### src/rtl/fifo_wr_ctrl.sv
// Write-domain pointer and flag controller for the UART asynchronous FIFO.
// Produces the memory write address, the registered Gray write pointer, and full/level/overflow status.
module fifo_wr_ctrl #(
    parameter int ADDR_WD   = 3,
    parameter int PTR_WD    = ADDR_WD + 1,
    parameter int AF_THRESH = 2**ADDR_WD - 1
) (
    input  logic              clk,
    input  logic              rst,
    input  logic              w_inc,
    input  logic [PTR_WD-1:0] rd_ptr_sync,
    input  logic              ovf_clr,
    output logic              w_en,
    output logic [ADDR_WD-1:0] w_addr,
    output logic [PTR_WD-1:0] wr_ptr,
    output logic              full,
    output logic              almost_full,
    output logic [PTR_WD-1:0] level,
    output logic              ovf
);

    localparam logic [PTR_WD-1:0] AF_LEVEL = PTR_WD'(AF_THRESH);

    logic [PTR_WD-1:0] wbin;
    logic [PTR_WD-1:0] wbin_next;
    logic [PTR_WD-1:0] rbin;

    assign wbin_next = wbin + PTR_WD'(1);

    // Full when the read pointer is exactly one lap behind: in Gray code that
    // means the top two bits differ and the rest match.
    assign full = (wr_ptr == {~rd_ptr_sync[PTR_WD-1 -: 2], rd_ptr_sync[PTR_WD-3:0]});

    assign w_en   = w_inc & ~full;
    assign w_addr = wbin[ADDR_WD-1:0];

    // NOTE: every bit of rbin is assigned on each pass, so no latch is inferred.
    always_comb begin
        rbin[PTR_WD-1] = rd_ptr_sync[PTR_WD-1];
        for (int i = PTR_WD - 2; i >= 0; i--) begin
            rbin[i] = rbin[i+1] ^ rd_ptr_sync[i];
        end
    end

    assign level       = wbin - rbin;
    assign almost_full = (level >= AF_LEVEL);

    // NOTE: sequential state uses non-blocking assignments so every register
    // samples the pre-edge values of its neighbours.
    always_ff @(posedge clk or posedge rst) begin
        if (rst) begin
            wbin   <= '0;
            wr_ptr <= '0;
            ovf    <= 1'b0;
        end else begin
            if (w_en) begin
                wbin   <= wbin_next;
                wr_ptr <= wbin_next ^ (wbin_next >> 1);
            end
            // A rejected write outranks a simultaneous clear.
            if (w_inc && full) begin
                ovf <= 1'b1;
            end else if (ovf_clr) begin
                ovf <= 1'b0;
            end
        end
    end

endmodule
### config.mk
export PLATFORM = asap7
export DESIGN_NAME = fifo_wr_ctrl
export DESIGN_NICKNAME = d
export VERILOG_FILES = /design/src/rtl/fifo_wr_ctrl.sv
export SDC_FILE = /design/constraint.sdc
export NUM_CORES = 1
export LEC_CHECK = 0
export BUFFER_PORTS_ARGS = -buffer_cell BUFx3_ASAP7_75t_R
export CAP_MARGIN = 20
export CORE_UTILIZATION = 46
export CORNER = TC
export CTS_CLUSTER_SIZE = 24
export DETAILED_ROUTE_END_ITERATION = 7
export PLACE_DENSITY_LB_ADDON = 0.2
export SETUP_SLACK_MARGIN = 10.0
export SYNTH_ARGS = -nofsm -noshare
export SYNTH_HDL_FRONTEND = slang
export SYNTH_SLANG_ARGS = --single-unit
### constraint.sdc
# times in ps, capacitances in fF
create_clock -name clk -period 315 [get_ports clk]
set_clock_uncertainty 20 [all_clocks]
set_input_delay 47.25 -clock clk [delete_from_list [all_inputs] [get_ports clk]]
set_output_delay 47.25 -clock clk [all_outputs]
set_load 5 [all_outputs]
==> results of run 1 <==
-- cell type report --
| class | instances | area, sq um | area share |
|---|---|---|---|
| clock buffer | 3 | 0.219 | 0.0145 |
| inverter | 14 | 0.642 | 0.0425 |
| sequential | 8 | 3.03 | 0.201 |
| timing repair buffer | 41 | 4.23 | 0.280 |
| tap | 32 | 0.933 | 0.0618 |
| tie | 8 | 0.350 | 0.0232 |
| multi-input combinational | 45 | 5.70 | 0.377 |
-- state kept, by name, summed over array words and instances, names as in the netlist --
name,flops
ovf,1
wbin,3
wr_ptr,4
-- final timing paths --
path	from	slack, ps	end
setup / recovery	rd_ptr_sync[2]	-51	almost_full
hold / removal	rst	0.8	ovf$_DFFE_PP0P_
setup reg to reg	wr_ptr[3]$_DFFE_PP0P_	52	wr_ptr[1]$_DFFE_PP0P_
hold reg to reg	ovf$_DFFE_PP0P_	51	ovf$_DFFE_PP0P_
max in group asynchronous	rst	257	wbin[0]$_DFFE_PP0P_
min in group clk	w_inc	9	ovf$_DFFE_PP0P_
-- metrics by stage --
step,setup WS [ps],cell area [sq um],TNS (ps),std cells
after floorplan,-88.5,10.0,-114,78
after global placement,-58.9,13.6,-101,140
after detailed placement,-60.1,13.6,-105,140
after CTS,-52.5,14.8,-112,150
after global routing,-55.6,15.1,-134,151
final,-51.4,15.1,-108,151
-- worst register-to-register path, stage by stage, from the launching register on --
cell and delay [ps]:
DFFASRHQNx1 66, XNOR2x1 33, AND4x2 44, OR2x2 26, BUFx3 20, OR3x1 15, OA21x2 21
-- synth_stat cells, drive strengths merged --
library cell  count
AND3              3
XOR2              3
DFFASRHQN         8
FA                1
OAI21             1
AND4              1
BUF               3
AND2              3
OR3               6
INV              14
AO21              2
AO22              1
OR2               2
XNOR2            13
AO31              1
TIEHI             1
OA21              7
AO32              1
-- report_power, final --
| group | switching [mW] | internal [mW] | total [mW] |
|---|---|---|---|
| clock | 0.00955 | 0.00973 | 0.0193 |
| combinational | 0.145 | 0.173 | 0.317 |
| sequential | 0.0161 | 0.0524 | 0.0686 |
| total | 0.170 | 0.235 | 0.405 |
-- routing by layer --
metal  up-vias  global-route usage
M1         303                   -
M2         414               0.113
M3          38               0.129
M4          12              0.0267
M5           0              0.0203
M6           0                   0
M7           -                   0
-- kinds of logic (layout without fill, tap and decap cells) --
kind of cell	count (synthesis)	after routing	synth area share
adder cells (fa/ha/maj)	1	1	0.0211
other	1	8	0.00453
flip-flops	8	8	0.314
XOR/XNOR	16	16	0.270
AO/OA/AOI/OAI	13	13	0.154
buffers and inverters	17	58	0.0967
AND/OR/NAND/NOR	15	15	0.139
-- what timing repair did --
item | in CTS | in global routing
endpoints found under the hold margin | 0 | 0
setup buffers | 7 | 1
resized for setup | 11 | 3
endpoints found under the setup margin | 5 | 5
pin swaps | 10 | 6
==> results.sh, run 1 <==
export IMPL_start_util=0.493
export IMPL_numCtsBuffers=3
export IMPL_area_delta_synth_final_pct=56.5
export IMPL_routed_top_layer="M5"
export IMPL_powerDensity_nw_per_um2=26800
export IMPL_setup_violations=4
export IMPL_netlist_area_sq_um=9.65
export IMPL_holdBufCountCts=0
export IMPL_core_area_sq_um=19.6
export IMPL_path_max_fanout=2
export IMPL_fp_row_count=16
export IMPL_yosys_top_cells_area="DFFASRHQNx1 31%, XNOR2x2 17%, OA21x2 7.4%, INVx1 5.9%, OR3x1 5.4%"
export IMPL_grt_max_degree=9
export IMPL_synth_cells=71
export IMPL_ant_nets=0
export IMPL_pin_count=23
export IMPL_final_cell_mix="34 x BUFx3, 13 x INVx1, 10 x XNOR2x2"
export IMPL_fin_ws_ps=-51.4
export IMPL_path_class="in -> out"
export IMPL_layout_commonest_cell="BUFx3"
export IMPL_final_layout_size_suffix_gt1_frac=0.605
export IMPL_routed_via_density=5.08
export IMPL_yosys_area_top_type="DFFASRHQNx1"
export IMPL_die_h_um=6.58
export IMPL_ys_ff_latch=8
export IMPL_synthDistinctLibCells=21
export IMPL_first_pass_iters=1
export IMPL_yosys_warnings=1
export IMPL_cp_num_buf_inv=2
export IMPL_slew_violations=0
export IMPL_clk_latency_ps=37
export IMPL_cts_tree="built"
export IMPL_cp_slowest_stage_delay_ps=41
export IMPL_irDropWorstVdd_mv=8.26
export IMPL_wl_m2_um=73
export IMPL_cts_sinks=8
export IMPL_rsz0062_at_grt="true"
export IMPL_die_w_um=6.58
export IMPL_tightest_slew_ps=68.5
export IMPL_worstSetupStartpointType="input pin"
export IMPL_worstPathArrival_ps=299
export IMPL_layout_nets=130
export IMPL_critPathTopFamily="XOR/XNOR gates"
export IMPL_clk_pin_slew_ps=15
export IMPL_crit_top_cell="XNOR2x2"
export IMPL_maxSlewHeadroom=0.786
export IMPL_power_uw=405
export IMPL_die_area_sq_um=43.3
export IMPL_dr_first_iter_drc_count=0
export IMPL_grt_pass1_wl_um=324
export IMPL_grt_pass1_vias=809
export IMPL_fin_hold_ws_ps=0.844
export IMPL_drc=0
export IMPL_fmax_ghz=2.73
export IMPL_hpwl_um=155
export IMPL_final_core_util=0.771
export IMPL_finalHoldViolations=0
export IMPL_cts_root_buf="BUFx2"
export IMPL_cp_required_ps=248
export IMPL_place_congestion=0.501
export IMPL_maxCapViolations=0
export IMPL_post_drt_wl_per_cell_um=1.27
export IMPL_run_status="finished, violations left"
export IMPL_vias=767
export IMPL_avgSynthCellArea_sq_um=0.136
export IMPL_yosysTopAreaCellShare=0.314
export IMPL_ff2ff_path_depth=6
export IMPL_failed_checks="negative setup slack"
export IMPL_critical_path_cell_count=9
export IMPL_finalCriticalPeriod_ps=366
export IMPL_p_leak_nw=12.1
export IMPL_htreeDepth=1
export IMPL_port_buffers=22
export IMPL_diodes=0
export IMPL_overflow=0
export IMPL_endpoint_kind="output port"
export IMPL_dr_wl_m3_um=98
export IMPL_path_cells="BUFx12f, XOR2x2, XNOR2x2, AND2x4, FAx1, XNOR2x2, XNOR2x2, AO32x1, BUFx3"
export IMPL_grt_use_total=0.0596
export IMPL_hold_class="in -> async"
export IMPL_fill_cells=109
export IMPL_fin_crit_sh=1.16
export IMPL_critPathSlowestCell="XNOR2x2"
export IMPL_ys_seq_area_frac=0.314
export IMPL_dr_wl_m4_um=14
export IMPL_drt_wl_total_um=192
export IMPL_cts_path_max_buffers=2
No activity file was read; power rests on OpenSTA's default activity.
==> run 2: changes to the inputs <==
Settings changed: CORE_UTILIZATION 46 to 55, PLACE_DENSITY set to 0.85, PLACE_DENSITY_LB_ADDON 0.2 to unset.
Clock period 315 ps to 437 ps, I/O delays scaled along.
==> run 2 against run 1 <==
Net effect: register-to-register slack better by 120 ps; the flow now finishes without violations; first-iteration DRC count rose by 8; sequential power down 21%; power down 38%; cell count shrank 13%.
==> results.sh, run 2 (synthesis gave the netlist of run 1 again) <==
export IMPL_layout_nets=112
export IMPL_diodes=0
export IMPL_dr_wl_m3_um=76
export IMPL_wl_m2_um=51
export IMPL_rsz0062_at_grt="false"
export IMPL_dr_first_iter_drc_count=8
export IMPL_cp_slowest_stage_delay_ps=43
export IMPL_critPathSlowestCell="XNOR2x2"
export IMPL_grt_pass1_wl_um=254
export IMPL_endpoint_kind="output port"
export IMPL_vias=675
export IMPL_die_w_um=6.19
export IMPL_htreeDepth=1
export IMPL_irDropWorstVdd_mv=5.03
export IMPL_grt_pass1_vias=619
export IMPL_largest_register="wr_ptr"
export IMPL_rr_startpoint="wr_ptr[0]$_DFFE_PP0P_"
export IMPL_path_cells="BUFx3, XOR2x2, XNOR2x2, AND2x2, FAx1, XNOR2x2, XNOR2x2, AO32x1, BUFx3"
export IMPL_p_leak_nw=8.88
export IMPL_clk_latency_ps=37
export IMPL_grt_max_degree=11
export IMPL_worstPathArrival_ps=334
export IMPL_fmax_ghz=2.38
export IMPL_start_util=0.573
export IMPL_layout_commonest_cell="BUFx3"
export IMPL_drc=0
export IMPL_crit_top_cell="XNOR2x2"
export IMPL_place_congestion=0.498
export IMPL_first_pass_iters=2
export IMPL_tightest_slew_ps=88.8
export IMPL_register_area_sq_um=3.03
export IMPL_ant_nets=0
export IMPL_finalCriticalPeriod_ps=420
export IMPL_final_cell_mix="23 x BUFx3, 13 x INVx1, 10 x XNOR2x2"
export IMPL_final_layout_size_suffix_gt1_frac=0.535
export IMPL_top_regs="wr_ptr (4), wbin (3), ovf (1)"
export IMPL_area_delta_synth_final_pct=32.3
export IMPL_multi_input_area_sq_um=5.64
export IMPL_startpoint="rd_ptr_sync[3]"
export IMPL_fin_crit_sh=0.960
export IMPL_finalHoldViolations=0
export IMPL_path_class="in -> out"
export IMPL_die_h_um=6.19
export IMPL_fill_cells=100
export IMPL_overflow=0
export IMPL_power_uw=251
export IMPL_core_area_sq_um=16.8
export IMPL_numCtsBuffers=3
export IMPL_setup_violations=0
export IMPL_drt_wl_total_um=157
export IMPL_cts_root_buf="BUFx2"
export IMPL_grt_use_total=0.0559
export IMPL_hpwl_um=135
export IMPL_post_drt_wl_per_cell_um=1.20
export IMPL_fp_row_count=15
export IMPL_path_max_fanout=4
export IMPL_maxCapViolations=0
export IMPL_final_core_util=0.758
export IMPL_dr_wl_m4_um=23
export IMPL_port_buffers=22
export IMPL_hold_class="in -> async"
export IMPL_place_area_sq_um=12.5
export IMPL_die_area_sq_um=38.3
export IMPL_pin_count=23
export IMPL_cp_num_buf_inv=2
export IMPL_stdcell_area_sq_um=12.8
export IMPL_cts_tree="built"
export IMPL_worstSetupStartpointType="input pin"
export IMPL_cts_sinks=8
export IMPL_largest_reg_flops=4
export IMPL_slew_violations=0
export IMPL_cts_path_max_buffers=2
export IMPL_cp_required_ps=351
export IMPL_routed_via_density=5.15
export IMPL_run_status="completed"
export IMPL_maxSlewHeadroom=0.723
export IMPL_critPathTopFamily="XOR/XNOR gates"
export IMPL_powerDensity_nw_per_um2=19600
export IMPL_clk_pin_slew_ps=14
-- run 2: changes by cell type in the layout (fill, tap and decap cells not counted) --
cell	before	now
AND2x2	2	3
AND2x4	1	0
BUFx12f	2	0
BUFx3	34	23
BUFx6f	5	0
-- run 2: metrics by stage --
stage	setup TNS (ps)	std cells	hold WS (ps)	setup slack, ps
2_1_floorplan	-4.61	78	41.1	-4.61
3_3_place_gp	0	127	51.6	16.4
3_5_place_dp	0	127	52.0	14.9
4_1_cts	0	130	18.7	14.3
5_1_grt	0	131	19.6	12.6
6_report	0	131	19.2	17.3
-- run 2: worst paths after layout --
kind | end | slack (ps) | cells past startpoint
hold reg to reg | ovf$_DFFE_PP0P_ | 52 | 2
setup reg to reg | wbin[2]$_DFFE_PP0P_ | 177 | 5
hold / removal | wbin[1]$_DFFE_PP0P_ | 19 | 2
setup / recovery | almost_full | 17 | 9
min in group clk | ovf$_DFFE_PP0P_ | 27 | 2
max in group asynchronous | ovf$_DFFE_PP0P_ | 361 | 2
-- run 2: metal layers --
| metal | GRT usage | vias up | part of all wire |
|---|---|---|---|
| M1 | - | 268 | - |
| M2 | 0.104 | 357 | 0.32 |
| M3 | 0.108 | 39 | 0.48 |
| M4 | 0.0375 | 11 | 0.15 |
| M5 | 0.0276 | 0 | 0.038 |
| M6 | 0 | 0 | 0 |
| M7 | 0 | - | 0 |
-- run 2: timing repair --
action | in CTS | in global routing
gates resized for setup | 0 | 0
hold buffers | 0 | 0
setup buffers | 0 | 1
endpoints found under the setup margin | 0 | 1
-- run 2: final cells by class --
type,count,share of cell area
Clock buffer,3,0.0171
Tap cell,30,0.0685
Multi-Input combinational cell,45,0.442
Sequential cell,8,0.237
Tie cell,8,0.0274
Inverter,14,0.0502
Timing Repair Buffer,23,0.158
-- run 2: worst register-to-register path: cells and delay by family (launching register included) --
family	cells	stage delay, ps
simple gates	3	98
flops	1	63
xor+xnor	2	59
-- run 2: power by group --
part	switching (mW)	total, mW	internal [mW]
Clock	0.00668	0.0137	0.00700
Sequential	0.0162	0.0540	0.0378
Combinational	0.0910	0.183	0.0921
